--- config.mk ---
export PLATFORM = asap7
export DESIGN_NAME = alu_share_arbiter
export DESIGN_NICKNAME = d
export VERILOG_FILES = /design/src/rtl/alu_arb_pkg.sv /design/src/rtl/alu_share_arbiter_alu.sv /design/src/rtl/alu_share_arbiter.sv
export SDC_FILE = /design/constraint.sdc
export NUM_CORES = 1
export LEC_CHECK = 0
export ABC_AREA = 1
export BUFFER_PORTS_ARGS = -buffer_cell BUFx2_ASAP7_75t_R
export CORE_ASPECT_RATIO = 0.9
export CORE_UTILIZATION = 53
export CORNER = TC
export CTS_BUF_LIST = BUFx4_ASAP7_75t_R BUFx8_ASAP7_75t_R BUFx16f_ASAP7_75t_R
export DETAILED_ROUTE_END_ITERATION = 8
export PLACE_DENSITY = 0.88
export SYNTH_ARGS = -nofsm -noshare
export SYNTH_HDL_FRONTEND = slang
export SYNTH_SLANG_ARGS = --single-unit
--- constraint.sdc ---
# times in ps, capacitances in fF
create_clock -name clk -period 295 [get_ports clk]
set_input_delay 44.25 -clock clk [delete_from_list [all_inputs] [get_ports clk]]
set_output_delay 44.25 -clock clk [all_outputs]
set_load 0.5 [all_outputs]
--- src/rtl/alu_arb_pkg.sv ---
// Shared types for the two-requester accumulate arbiter: ALU opcodes, FSM states, default widths.
// Latency: n/a (types and constants only).
// Backpressure: n/a.
package alu_arb_pkg;

    localparam int DATA_W_DEF = 32;
    localparam int LEN_W_DEF  = 3;

    typedef enum logic [1:0] {
        ALU_ZERO = 2'd0,
        ALU_A    = 2'd1,
        ALU_B    = 2'd2,
        ALU_ADD  = 2'd3
    } alu_op_e;

    typedef enum logic [2:0] {
        ST_IDLE  = 3'd0,
        ST_CLEAR = 3'd1,
        ST_LOAD  = 3'd2,
        ST_ADD   = 3'd3,
        ST_DONE  = 3'd4
    } arb_state_e;

endpackage

--- src/rtl/alu_share_arbiter_alu.sv ---
// Accumulator ALU: A/B registers and a 4-function output (zero, A, B, A+B).
// Latency: output is combinational from A/B; register writes land on the next edge.
// Backpressure: none; the controller decides when to write.
module alu_share_arbiter_alu
    import alu_arb_pkg::*;
#(
    parameter int DATA_W = DATA_W_DEF
) (
    input  logic              clk,
    input  logic              wr_a,
    input  logic              wr_b,
    input  logic              sel_a,
    input  alu_op_e           alu_op,
    input  logic [DATA_W-1:0] din,
    output logic [DATA_W-1:0] y
);

    logic [DATA_W-1:0] a_q, a_d;
    logic [DATA_W-1:0] b_q, b_d;

    // Function select; the add wraps modulo 2^DATA_W by construction
    always_comb begin
        y = a_q;
        case (alu_op)
            ALU_ZERO: y = '0;
            ALU_A:    y = a_q;
            ALU_B:    y = b_q;
            ALU_ADD:  y = a_q + b_q;
            default:  y = a_q;
        endcase
    end

    // Register write enables; A takes the ALU output unless sel_a picks the input bus
    always_comb begin
        a_d = a_q;
        b_d = b_q;
        if (wr_a) a_d = sel_a ? din : y;
        if (wr_b) b_d = din;
    end

    // Operand registers carry no reset: contents are established by the CLEAR step
    always_ff @(posedge clk) begin
        a_q <= a_d;
        b_q <= b_d;
    end

endmodule

--- src/rtl/alu_share_arbiter.sv ---
// Two-requester round-robin arbiter sequencing one shared ALU to sum len+1 operands.
// Latency: gnt the cycle after req is sampled; done 2+2N cycles after that edge's cycle, N = len+1.
// Backpressure: waits in LOAD with dready high until the granted requester asserts dvalid.
module alu_share_arbiter
    import alu_arb_pkg::*;
#(
    parameter int DATA_W = DATA_W_DEF,
    parameter int LEN_W  = LEN_W_DEF
) (
    input  logic              clk,
    input  logic              reset,
    input  logic [1:0]        req,
    input  logic [LEN_W-1:0]  len0,
    input  logic [LEN_W-1:0]  len1,
    input  logic [DATA_W-1:0] data0,
    input  logic [DATA_W-1:0] data1,
    input  logic [1:0]        dvalid,
    output logic [1:0]        dready,
    output logic [1:0]        gnt,
    output logic [1:0]        done,
    output logic [DATA_W-1:0] result
);

    arb_state_e        state_q, state_d;
    logic              ptr_q, ptr_d;
    logic              g_q, g_d;
    logic [1:0]        gnt_q, gnt_d;
    logic [LEN_W-1:0]  cnt_q, cnt_d;
    logic [LEN_W-1:0]  lim_q, lim_d;

    alu_op_e           alu_op;
    logic              wr_a, wr_b;
    logic              win;
    logic [DATA_W-1:0] op_dat;
    logic              op_vld;

    // Only the granted requester's stream ever reaches the ALU
    assign op_dat = g_q ? data1 : data0;
    assign op_vld = g_q ? dvalid[1] : dvalid[0];

    // Next-state, arbitration and ALU control; outputs forced idle while reset is held
    always_comb begin
        state_d = state_q;
        ptr_d   = ptr_q;
        g_d     = g_q;
        gnt_d   = gnt_q;
        cnt_d   = cnt_q;
        lim_d   = lim_q;
        alu_op  = ALU_A;
        wr_a    = 1'b0;
        wr_b    = 1'b0;
        dready  = 2'b00;
        done    = 2'b00;
        win     = 1'b0;
        case (state_q)
            ST_IDLE: begin
                if (req != 2'b00) begin
                    win     = (req == 2'b11) ? ptr_q : req[1];
                    g_d     = win;
                    gnt_d   = win ? 2'b10 : 2'b01;
                    lim_d   = win ? len1 : len0;
                    cnt_d   = '0;
                    state_d = ST_CLEAR;
                end
            end
            ST_CLEAR: begin
                wr_a    = 1'b1;
                alu_op  = ALU_ZERO;
                state_d = ST_LOAD;
            end
            ST_LOAD: begin
                dready = g_q ? 2'b10 : 2'b01;
                if (op_vld) begin
                    wr_b    = 1'b1;
                    state_d = ST_ADD;
                end
            end
            ST_ADD: begin
                wr_a   = 1'b1;
                alu_op = ALU_ADD;
                if (cnt_q == lim_q) begin
                    cnt_d   = '0;
                    state_d = ST_DONE;
                end else begin
                    cnt_d   = cnt_q + LEN_W'(1);
                    state_d = ST_LOAD;
                end
            end
            ST_DONE: begin
                done    = gnt_q;
                gnt_d   = 2'b00;
                ptr_d   = ~ptr_q;
                state_d = ST_IDLE;
            end
            default: state_d = ST_IDLE;
        endcase
        if (reset) begin
            alu_op = ALU_A;
            wr_a   = 1'b0;
            wr_b   = 1'b0;
            dready = 2'b00;
            done   = 2'b00;
        end
    end

    assign gnt = reset ? 2'b00 : gnt_q;

    // Control state registers with synchronous reset
    always_ff @(posedge clk) begin
        if (reset) begin
            state_q <= ST_IDLE;
            ptr_q   <= 1'b0;
            g_q     <= 1'b0;
            gnt_q   <= 2'b00;
            cnt_q   <= '0;
            lim_q   <= '0;
        end else begin
            state_q <= state_d;
            ptr_q   <= ptr_d;
            g_q     <= g_d;
            gnt_q   <= gnt_d;
            cnt_q   <= cnt_d;
            lim_q   <= lim_d;
        end
    end

    alu_share_arbiter_alu #(
        .DATA_W (DATA_W)
    ) u_alu (
        .clk    (clk),
        .wr_a   (wr_a),
        .wr_b   (wr_b),
        .sel_a  (1'b0),
        .alu_op (alu_op),
        .din    (op_dat),
        .y      (result)
    );

endmodule

# Word level (Yosys, flattened, before mapping)
# Index checks and enable logic that the tools add are counted.
# Widths: inputs -> output; s select.
dict set report totals {
  ff_bits 77
  input_bits 76
  out_inout_bits 38
  elab_cells 60
}
dict set report classes {
  n_addsub 2
  n_eq_ne 11
  n_mux 28
  n_bitwise 1
  reduce_logical 10
}
# op count
set op_table {}
lappend op_table {{$pmux 32 s4} 1}
lappend op_table {{$add 32x32->32} 1}
lappend op_table {{$mux 32} 1}
lappend op_table {{$mux 2} 9}
lappend op_table {{$mux 3} 6}
lappend op_table {{$pmux 3 s4} 1}
lappend op_table {{$pmux 2 s2} 2}
lappend op_table {{$reduce_and 2->1} 4}
lappend op_table {{$mux 1} 7}
lappend op_table {{$eq 2x2->1 const B} 3}
lappend op_table {{$eq 3x2->1 const B} 2}
lappend op_table {{$pmux 3 s2} 1}
lappend op_table {{$reduce_bool 2->1} 3}
lappend op_table {{$ne 2x2->1 const B} 2}
lappend op_table {{$add 3x1->3 const B} 1}
lappend op_table {{$eq 3x1->1 const B} 1}
lappend op_table {{$eq 3x3->1} 1}
lappend op_table {{$eq 3x3->1 const B} 1}
lappend op_table {{$logic_not 3->1} 1}
lappend op_table {{$eq 2x1->1 const B} 1}
lappend op_table {{$logic_not 2->1} 1}
lappend op_table {{$reduce_or 2->1} 1}
lappend op_table {{$not 1->1} 1}

# Longest topological paths before layout
# Gate-level depths: netlist of the first run.
dict set report depth {
  depth_word 5
  depth_mapped 11
  ltp_nobuf 11
}

# By module
# A second synthesis of the first run with hierarchy kept.
dict set report hier_totals {
  cells_unflattened 1001
  hier_area_um2 110.662
}
# module instances cells_per_inst area_per_inst_um2 seq_area_each_um2
set modules_own_cells {}
lappend modules_own_cells {alu_share_arbiter_alu 1 832 92.627 18.662}
lappend modules_own_cells {alu_share_arbiter 1 169 18.035 3.791}

# Worst setup path after synthesis of the first run
# Ideal clock, no wire load.
dict set report synth_timing {
  path_type {flip-flop to output port}
  startpoint {register u_alu.a_q[1]}
  endpoint {output port result[26]}
  t_arrival_ps 284.1
  required_ps 250.8
  path_slack_ps -33.3
  path_stages_with_launch 12
  path_buffers 0
  path_cell_list {DFFHQNx1 -> INVx1 -> FAx1 -> INVx1 -> NAND2x1 -> NOR2x1 -> OAI21x1 -> OAI21x1 -> NAND2x2 -> NAND2x2 -> AND2x4 -> OAI21x1}
}
dict set report synth_between {
  elab_chain_cells 2
}
# element line_no
set synth_rtl {}
lappend synth_rtl {{from (decl)} alu_share_arbiter_alu.sv:18} ;# logic [DATA_W-1:0] a_q, a_d;
lappend synth_rtl {{from (signal assigned)} alu_share_arbiter_alu.sv:43} ;# a_q <= a_d;
lappend synth_rtl {{$add 32x32->32} alu_share_arbiter_alu.sv:28} ;# ALU_ADD: y = a_q + b_q;
lappend synth_rtl {{$pmux 32 s4} alu_share_arbiter_alu.sv:24} ;# case (alu_op)
lappend synth_rtl {{to (decl)} alu_share_arbiter.sv:21} ;# output logic [DATA_W-1:0] result
# No other way between the ends.

# Worst setup path after layout of the first run
dict set report layout_timing {
  startpoint {register u_alu.a_q[0]}
  endpoint {output port result[18]}
}
# The elaborated chain is that of the path after synthesis.

==> summary.txt, run 1 <==
Timing
  – RSZ-0062 raised after global routing: yes
  – Worst slew pin tran: slightly below 90 ps
  – Final worst path period need: between 400 and 500 ps
  – Slew Limit Headroom: roughly 70%
  – Max Slew Vio Count: 0
  – Count of final hold-check violations: 0
  – Max Fclk: approximately 2.4 GHz
  – Setup Skew: between 4 and 5 ps
  – Setup violations, final: 51
  – Worst hold slack: about 10 ps
  – Final worst-path cycle share: 141.8%
  – Setup ws final: -123.2 ps

Critical path
  – CP max FO: 4
  – Largest delay share family, worst path: compound AO/OA/AOI/OAI gates
  – CP max stage cell: DFFHQNx1
  – Crit. End Element: primary output
  – Startpoint Class: register
  – Critical path data arrival time: 374 ps
  – Most used cell, CP: OAI21x1
  – CP cell instances: NOR2x2, FAx1, INVx1, NAND2x1, NOR2x1, OAI21x1, OAI21x1, AOI21x1, XOR2x2, OAI21x1, BUFx3
  – Crit path required time: 251 ps
  – Max stage delay on crit path: roughly 66 ps
  – CP bufs+invs: 2
  – Critical path type: reg2out

Pwr
  – Power per cell area: roughly 26000 nW/um^2
  – Max VDD drop: slightly above 9 mV
  – Lkg Pwr: roughly 130 nW

Die
  – Total I/O pin count: 114
  – Core Rows: 47
  – Die ar.: around 250 sq um
  – Starting Density: between 50% and 60%
  – Core box area: ~180 sq um
  – Die X: around 16 um
  – Die Ht: 15.02 um

Placed design
  – DP Wirelength: about 1.7 mm
  – GPL Wtd Cong: 0.5580
  – # port buffers: between 100 and 150
  – Dpl ws: -49.21 ps
  – Placed standard-cell area: 123.1 sq um

Synth
  – Leading area contributor after synthesis: DFFHQNx1
  – Ys Warns: 1
  – Top cells by area, synth: DFFHQNx1 22%, OAI21x1 12%, NOR2x1 8.4%, AO21x1 7.5%, XOR2x2 6.4%
  – Gate Count Post-Synth: between 800 and 900
  – Count of different cell masters after synthesis: 33
  – Mapped Area: 99.80 sq um
  – Syn Nets: roughly 910
  – Most frequent cell after synthesis: OAI21x1
  – FFs w/ async S/R, synth: 0%
  – Most frequent cells after synthesis: 105 x OAI21x1, 96 x NOR2x1, 85 x AO21x1, 79 x INVx1, 77 x DFFHQNx1
  – Top cell type's share of synthesized area: around 22%
  – Mean Syn Cell Area: around 0.12 sq um
  – Ys flop type: DFFHQNx1
  – Sequential share of the synthesized area: 22.50%
  – FF+latch count, synth: 77

Detailed routing
  – Initial DRC count: 86
  – DR vias: 8095
  – Post-DRT Antenna Nets: 0
  – Avg WL per Cell: ~1.8 um
  – DRC Markers: 0
  – DRT Pass-1 Iters: 4
  – Post-Route WL: 2.187 mm
  – Vias per cell: approximately 6.6

Clocking
  – CTS max path bufs: 2
  – # H-tree levels: 3
  – Clock Latency Late Sink: 66 ps
  – CTS tree: built
  – CTS root buf: BUFx4
  – Total CTS buffers: 9
  – CTS clk-pin slew, worst paths: 27 ps
  – CTS Sinks: slightly below 80

GRT
  – GRT Resource Usage Total: 10.89%
  – GRT overflow: 0
  – First-pass GRT wire length: ~3.5 mm
  – Largest net degree at the start of global routing: 37
  – Via count of the first global-routing pass: ~7900

Cells and area
  – Final Instance Area: about 130 sq um
  – Nets: 1200
  – Antenna Cells: 0
  – Area growth from synthesis to layout: 29.79%
  – Fillers: just under 800
  – Share of post-route cells with drive strength above 1: 46.90%

Hold path
  – Min-Delay Path Class: in2reg

Job
  – Max-cap violations: 0

Status
  – Failing checks: negative setup slack
  – Status: finished, violations left
==> kinds of logic (layout without fill, tap and decap cells) <==
| kind of cell | after synthesis | after routing | share of synthesized area, % |
|---|---|---|---|
| DFF | 77 | 77 | 22.50 |
| and+or+nand+nor | 287 | 287 | 28.41 |
| adders and majority gates | 1 | 1 | 0.2045 |
| AOI/OAI and AO/OA | 286 | 286 | 31.70 |
| xor gates and xnor gates | 62 | 62 | 9.978 |
| buffers and inverters | 119 | 415 | 7.202 |
==> power breakdown <==
part           switching (mW)  leakage [nW]  total [mW]  internal, mW
combinational            1.29           108        2.56          1.27
sequential              0.129          17.7       0.663         0.534
clock                   0.117          2.23       0.213        0.0964
total                    1.54           127        3.43          1.90
==> repair_timing <==
| item | in CTS | in global routing |
|---|---|---|
| resized for setup | 51 | 12 |
| hold endpoints to repair | 3 | 0 |
| gates cloned | 1 | 1 |
| pin swaps | 38 | 38 |
| hold buffers | 6 | 0 |
| endpoints found under the setup margin | 52 | 58 |
| setup buffers | 19 | 15 |
==> cells in the final DEF (no fill, tap or decap), types with 21 or more instances in the layout <==
| cell | Yosys | routed |
|---|---|---|
| NOR2x1 | 96 | 93 |
| NAND2x1 | 67 | 64 |
| INVx1 | 79 | 73 |
| BUFx3 | 10 | 214 |
| NAND2x2 | 21 | 24 |
| NOR2x2 | 21 | 24 |
| OAI21x1 | 105 | 105 |
| AOI21x1 | 45 | 45 |
| AND2x2 | 50 | 49 |
| XNOR2x2 | 21 | 21 |
| OAI22x1 | 28 | 28 |
| XOR2x2 | 40 | 40 |
| AO21x1 | 85 | 85 |
| BUFx2 | 15 | 88 |
| DFFHQNx1 | 77 | 72 |
==> registers in the layout, summed over array words and instances, names as in the netlist <==
register / flops
g_q: 1
lim_q: 3
gnt_q: 2
u_alu.a_q: 32
state_q: 3
u_alu.b_q: 32
cnt_q: 3
ptr_q: 1
==> worst min-delay path: stages <==
cell and delay, ps:
BUFx2 15, BUFx3 22, AOI21x1 10
==> worst paths after layout <==
kind         depth (start not counted)       endpoint         start  slack [ps]
max                                 11     result[18]  u_alu.a_q[0]        -123
min                                  3     state_q[1]         reset          10
max reg2reg                         12  u_alu.a_q[26]  u_alu.a_q[0]         -25
min reg2reg                          2       cnt_q[2]      cnt_q[2]          73
==> through the flow <==
stage	cells	total power [mW]	TNS, ps	utilization, %
global route	1222	3.556	-4108	70.79
CTS	1211	3.385	-3195	70.05
detailed placement	1173	3.116	-1076	67.30
global placement	1173	3.079	-861.9	67.30
floorplan	832	2.429	-164.4	-
finish	1222	3.431	-3254	70.79
==> layout make-up <==
class | instances | area [sq um] | share of cell area (%)
multi-input combinational | 636 | 70.80 | 54.66
timing repair buffer | 315 | 27.72 | 21.40
sequential | 77 | 22.53 | 17.39
inverter | 84 | 3.951 | 3.050
tap | 94 | 2.741 | 2.116
clock buffer | 12 | 1.443 | 1.114
clock inverter | 4 | 0.3499 | 0.2701
==> layer usage <==
metal  part of all wire [%]  vias to the layer above  track usage, %  routed length (um)
M6                        0                        0               0                   0
M5                      2.4                        0           2.172                  52
M2                       36                     4304           24.13                 798
M1                        -                     3324               -                   -
M7                        0                        -               0                   0
M3                       51                      406           23.14                1118
M4                      9.9                       61           3.185                 217
Note: power is estimated with default switching activity, not from simulation.
==> run 2, diff against run 1 <==
--- a/config.mk
+++ b/config.mk
@@ -7,12 +7,13 @@
 export LEC_CHECK = 0
 export ABC_AREA = 1
 export BUFFER_PORTS_ARGS = -buffer_cell BUFx2_ASAP7_75t_R
-export CORE_ASPECT_RATIO = 0.9
+export CORE_ASPECT_RATIO = 1.5
 export CORE_UTILIZATION = 53
 export CORNER = TC
 export CTS_BUF_LIST = BUFx4_ASAP7_75t_R BUFx8_ASAP7_75t_R BUFx16f_ASAP7_75t_R
 export DETAILED_ROUTE_END_ITERATION = 8
-export PLACE_DENSITY = 0.88
+export PLACE_DENSITY = 0.77
+export SLEW_MARGIN = 20
 export SYNTH_ARGS = -nofsm -noshare
 export SYNTH_HDL_FRONTEND = slang
 export SYNTH_SLANG_ARGS = --single-unit
==> run 2 against run 1 <==
The run still ends with negative setup slack unresolved. Register-to-register slack got worse by 18 ps. Die area grew 0.43%. Count of clock-buffer cells in the layout shrank 2. Critical path depth is 1 higher. Non-clock buffer count shrank 7. Largest cell class unchanged.
==> summary.txt, run 2 (synthesis gave the netlist of run 1 again) <==
Cells and area
  – Most frequent cells in the layout: 205 x BUFx3, 105 x OAI21x1, 90 x NOR2x1, 88 x BUFx2, 85 x AO21x1
  – Share of post-route cells with drive strength above 1: 47.05% (+0.16 points)
  – Area growth from synthesis to layout: 29.38%
  – Antenna Cells: 0 (unchanged)
  – Nets: 1193 (-0.58%)
  – Commonest non-fill, non-tap cell in the layout: BUFx3
  – Regs by FF count: u_alu.a_q (32), u_alu.b_q (32)
  – Final Instance Area: 129.1 sq um (-0.32%)
  – Non-Filler Instances: 1242 (+1.6%)

Placed design
  – GPL Wtd Cong: 0.5626 (+0.82%)
  – DP Wirelength: 1.715 mm (about the same)
  – Cells after DPL: 1193 (+1.7%)
  – Placed standard-cell area: 122.8 sq um (-0.24%)
  – Dpl ws: -43.15 ps (+6.065 ps)
  – # port buffers: 113 (unchanged)

Die
  – Total I/O pin count: 114 (unchanged)
  – Die ar.: 248.3 sq um (+0.43%)
  – Die Ht: 18.81 um (+25%)
  – Die X: 13.20 um (-20%)
  – Starting Density: 54.21% (-0.34 points)
  – Core Rows: 61 (+30%)
  – Core box area: 184.1 sq um (+0.62%)

Clocking
  – CTS root buf: BUFx4
  – CTS Sinks: 77 (unchanged)
  – CTS max path bufs: 2 (unchanged)
  – # H-tree levels: 3 (unchanged)
  – CTS tree: built
  – Clock Latency Late Sink: 66 ps (about the same)
  – Total CTS buffers: 9 (unchanged)
  – CTS clk-pin slew, worst paths: 27 ps (about the same)

Critical path
  – Critical path data arrival time: 365 ps (-9 ps)
  – Startpoint Class: register
  – Critical path type: reg2out
  – Crit path required time: 251 ps (about the same)
  – CP max FO: 4 (unchanged)
  – Crit. End Element: primary output

Hold path
  – Min-Delay Path Class: in2reg

Detailed routing
  – WL M2: 731 um (-8.4%)
  – Avg WL per Cell: 1.745 um (-2.5%)
  – DRT Pass-1 Iters: 4 (unchanged)
  – DRC Markers: 0 (unchanged)
  – Vias per cell: 6.325 (-4.5%)
  – Initial DRC count: 106 (+23%)
  – DR WL M3: 1.228 mm (+9.8%)
  – Post-DRT Antenna Nets: 0 (unchanged)
  – Post-Route WL: 2.167 mm (-0.91%)
  – Routed wl M4: 137 um (-37%)
  – DR vias: 7856 (-3.0%)

Timing
  – Max Slew Vio Count: 0 (unchanged)
  – Setup ws final: -114.2 ps (+9.047 ps)
  – Worst slew pin tran: 88.53 ps (-0.8245 ps)
  – Setup violations, final: 44 (-14%)
  – Final worst-path cycle share: 138.7% (-3.1 points)
  – Count of final hold-check violations: 0 (unchanged)
  – Final worst path period need: 409.2 ps (-9.047 ps)
  – Max Fclk: 2.444 GHz (+2.2%)
  – RSZ-0062 raised after global routing: yes
  – Setup Skew: 4.495 ps (-0.03869 ps)
  – Slew Limit Headroom: 72.33% (+0.26 points)

Pwr
  – Tot Pwr: 3.413 mW (-0.54%)
  – P_sw: 1.540 mW (+0.32%)
  – Clock Power Share: 5.7% (-0.5 points)
  – Power per cell area: 26430 nW/um^2 (-0.23%)
  – Gate power share: 75.0% (+0.5 points)
  – Max VDD drop: 14.92 mV (+64%)
  – Switching Share: 45.13% (+0.39 points)
  – Lkg Pwr: 124.4 nW (-2.4%)
  – Pint: 1.872 mW (-1.2%)
  – Seq pwr share: 19.3% (about the same)

GRT
  – GRT overflow: 0 (unchanged)
  – Via count of the first global-routing pass: 7751 (-2.4%)
  – GRT Resource Usage Total: 10.78% (-0.12 points)
  – Largest net degree at the start of global routing: 35 (-5.4%)
  – First-pass GRT wire length: 3.463 mm (-2.4%)

Job
  – Max-cap violations: 0 (unchanged)

Status
  – Status: finished, violations left
  – Failing checks: negative setup slack
-- run 2: power groups by stage --
| stage | Combinational [mW] | Sequential, mW | Clock, mW |
|---|---|---|---|
| 2_1_floorplan | 1.71 | 0.718 | 0 |
| 3_5_place_dp | 2.39 | 0.675 | 0 |
| 3_3_place_gp | 2.38 | 0.673 | 0 |
| 5_1_grt | 2.66 | 0.670 | 0.204 |
| 6_report | 2.56 | 0.660 | 0.193 |
| 4_1_cts | 2.51 | 0.660 | 0.195 |
-- run 2: cell type report --
cell class                      count  area (sq um)
Multi-Input combinational cell    636         70.99
Fill cell                         978         54.98
Timing Repair Buffer              308         26.61
Sequential cell                    77         22.54
Inverter                           84         3.893
Tap cell                          122         3.558
Clock buffer                       10         1.094
Clock inverter                      5        0.4374
-- run 2: metal layers --
layer / vias to the layer above / part of all wire, % / track usage (%)
M1: 3309 / - / -
M2: 4184 / 34 / 20.52
M5: 0 / 3.2 / 2.584
M4: 71 / 6.3 / 2.515
M6: 0 / 0 / 0
M7: - / 0 / 0
M3: 292 / 57 / 26.04
-- run 2: path summary, 6_finish.rpt --
check	cells past startpoint	to	from	slack, ps
max	12	result[26]	u_alu.a_q[0]	-114
min	3	state_q[1]	reset	8
max reg2reg	14	u_alu.a_q[26]	u_alu.a_q[0]	-43
min reg2reg	2	u_alu.a_q[31]	u_alu.a_q[31]	73
-- run 2: critical path, stage by stage, from the launching register on --
cell and delay, ps:
DFFHQNx1 66, NOR2x2 20, FAx1 23, INVx1 18, NAND2x1 22, NOR2x1 15
OAI21x1 25, OAI21x1 26, NAND2x2 19, NAND2x2 12, AND2x4 21, OAI21x1 13
BUFx3 19
-- run 2: repair_timing --
item | 4_1_cts | 5_1_grt
hold buffers | 4 | 2
resized for setup | 60 | 9
setup buffers | 20 | 13
pin swaps | 44 | 36
setup endpoints to repair | 47 | 53
gates cloned | 2 | 0
hold endpoints to repair | 3 | 2
-- run 2: through the flow --
step	hold WS (ps)	util (%)	setup TNS, ps
CTS	0.8169	69.44	-3062
detailed placement	72.09	66.72	-990.4
finish	7.997	70.14	-3058
global placement	71.62	66.72	-873.4
floorplan	55.42	-	-164.4
global route	5.555	70.14	-3740
==> run 3, diff against run 2 <==
--- a/config.mk
+++ b/config.mk
@@ -12,7 +12,7 @@
 export CORNER = TC
 export CTS_BUF_LIST = BUFx4_ASAP7_75t_R BUFx8_ASAP7_75t_R BUFx16f_ASAP7_75t_R
 export DETAILED_ROUTE_END_ITERATION = 8
-export PLACE_DENSITY = 0.77
+export PLACE_DENSITY = 0.78
 export SLEW_MARGIN = 20
 export SYNTH_ARGS = -nofsm -noshare
 export SYNTH_HDL_FRONTEND = slang
==> constraint.sdc (replaced) <==
# times in ps, capacitances in fF
create_clock -name clk -period 370 [get_ports clk]
set_input_delay 55.5 -clock clk [delete_from_list [all_inputs] [get_ports clk]]
set_output_delay 55.5 -clock clk [all_outputs]
set_load 0.5 [all_outputs]
==> run 3 against run 2 <==
The flow still finishes with violations (negative setup slack). Non-clock buffer count fell by 68. Clock power barely moved. Final area fell by 4.5%. Register-to-register slack improved by 100 ps. Flip-flop and latch count did not move. Die area did not move. Hold slack got worse by 0.91 ps. Critical path type unchanged.
==> summary.txt, run 3 (synthesis gave the netlist of run 1 again) <==
Placed design
  – Placed standard-cell area: 112.2 sq um (-8.7%)
  – DP Wirelength: 1.630 mm (-4.9%)
  – GPL Wtd Cong: 0.5694 (+1.2%)
  – # port buffers: 113 (unchanged)

Clocking
  – Clock Latency Late Sink: 67 ps (+2 ps)
  – # H-tree levels: 3 (unchanged)
  – CTS clk-pin slew, worst paths: 26 ps (about the same)
  – CTS tree: built
  – CTS root buf: BUFx4
  – CTS Sinks: 77 (unchanged)
  – Total CTS buffers: 9 (unchanged)
  – CTS max path bufs: 2 (unchanged)

Critical path
  – CP max stage cell: DFFHQNx1
  – Startpoint Class: register
  – Largest delay share family, worst path: simple AND/OR/NAND/NOR gates
  – Critical path type: reg2out
  – Crit. End Element: primary output
  – Most used cell, CP: OAI21x1
  – Max stage delay on crit path: 65 ps (about the same)
  – CP cell instances: NOR2x2, FAx1, INVx1, NAND2x1, NOR2x1, OAI21x1, OAI21x1, NAND2x2, NAND2x2, AND2x4, OAI21x1, BUFx3
  – Critical path data arrival time: 370 ps (+5 ps)
  – CP max FO: 4 (unchanged)
  – CP bufs+invs: 2 (unchanged)
  – Crit path required time: 315 ps (+64 ps)

Cells and area
  – Regs by FF count: u_alu.a_q (32), u_alu.b_q (32)
  – Commonest non-fill, non-tap cell in the layout: BUFx3
  – Share of post-route cells with drive strength above 1: 43.87% (-3.2 points)
  – Area growth from synthesis to layout: 23.55%
  – Final Instance Area: 123.3 sq um (-4.5%)
  – Final Util: 66.98% (-3.2 points)
  – Antenna Cells: 0 (unchanged)
  – Fillers: 974 (-0.41%)
  – Nets: 1125 (-5.7%)
  – Most frequent cells in the layout: 146 x BUFx3, 105 x OAI21x1, 91 x NOR2x1, 85 x AO21x1, 85 x BUFx2

GRT
  – Largest net degree at the start of global routing: 65 (+86%)
  – Via count of the first global-routing pass: 7540 (-2.7%)
  – First-pass GRT wire length: 3.382 mm (-2.3%)
  – GRT overflow: 0 (unchanged)
  – GRT Resource Usage Total: 10.46% (-0.32 points)

Timing
  – Count of final hold-check violations: 0 (unchanged)
  – Setup violations, final: 28 (-36%)
  – Max Slew Vio Count: 0 (unchanged)
  – RSZ-0062 raised after global routing: yes
  – Worst slew pin tran: 153.0 ps (+64.48 ps)
  – Final worst-path cycle share: 114.9%
  – Max Fclk: 2.351 GHz
  – Setup ws final: -55.30 ps (+58.89 ps)
  – Final worst path period need: roughly 430 ps
  – Setup Skew: 4.819 ps (+0.3242 ps)
  – Post-Route Setup TNS: -1206 ps (+1852 ps)
  – Slew Limit Headroom: 52.18% (-20 points)

Status
  – Failing checks: negative setup slack
  – Status: finished, violations left

Die
  – Die X: 13.20 um (unchanged)
  – Starting Density: 54.21% (unchanged)
  – Core Rows: 61 (unchanged)
  – Core box area: 184.1 sq um (unchanged)
  – Die ar.: 248.3 sq um (unchanged)
  – Total I/O pin count: 114 (unchanged)
  – Die Ht: 18.81 um (unchanged)

Detailed routing
  – Post-DRT Antenna Nets: 0 (unchanged)
  – Initial DRC count: 90 (-15%)
  – Avg WL per Cell: 1.778 um (+1.9%)
  – Post-Route WL: 2.089 mm (-3.6%)
  – DRT Pass-1 Iters: 3 (-1)
  – DRC Markers: 0 (unchanged)
  – Vias per cell: 6.410 (+1.3%)
  – DR vias: 7532 (-4.1%)

Pwr
  – Max VDD drop: 10.83 mV (-27%)
  – Power per cell area: 21180 nW/um^2 (-20%)
  – Tot Pwr: 2.612 mW (-23%)
  – Lkg Pwr: 113.9 nW (-8.4%)

Job
  – Max-cap violations: 0 (unchanged)

Hold path
  – Min-Delay Path Class: in2reg
-- run 3: cell types whose count changed in the layout (fill, tap and decap cells not counted), moves of 3 or more --
cell	change
BUFx2	-3
BUFx3	-59
BUFx6f	-4
DFFHQNx1	-8
DFFHQNx2	+8
-- run 3: layer usage --
metal  wire length, um  share of wire [%]  track usage, %
M7                   0                  0               0
M6                   0                  0               0
M5                  75                3.6           2.984
M4                 147                7.0           2.737
M3                1193                 57           25.16
M2                 673                 32           19.37
-- run 3: path summary, 6_finish.rpt --
path	from	endpoint	slack, ps	cells past startpoint
max	u_alu.b_q[0]	result[26]	-55	12
min	reset	state_q[1]	7	2
max reg2reg	u_alu.b_q[0]	u_alu.a_q[24]	60	11
min reg2reg	u_alu.a_q[31]	u_alu.a_q[31]	73	2
-- run 3: power by group --
part	switching, mW	leakage, nW	internal, mW
Combinational	0.987	93.1	0.890
Clock	0.100	2.70	0.0916
Sequential	0.114	18.2	0.429
-- run 3: timing repair --
action,in CTS,in global routing
hold buffers,0,0
endpoints found under the setup margin,31,31
setup buffers,72,13
pin swaps,61,48
hold endpoints to repair,0,0
gates resized for setup,52,10
-- run 3: area by class of cell --
type / count / area, sq um / share of cell area (%)
multi-input combinational: 636 / 70.68 / 57.33
sequential: 77 / 22.66 / 18.38
timing repair buffer: 240 / 20.25 / 16.42
inverter: 84 / 3.878 / 3.145
tap: 122 / 3.558 / 2.885
clock buffer: 12 / 1.662 / 1.348
clock inverter: 4 / 0.6124 / 0.4966
-- run 3: through the flow --
step	setup slack (ps)	cells	hold WS, ps
after CTS	-58.06	1163	6.633
after detailed placement	11.55	1075	60.83
after global routing	-76.27	1175	2.989
after floorplan	30.44	832	62.91
after global placement	16.39	1075	59.76
final	-55.30	1175	7.088
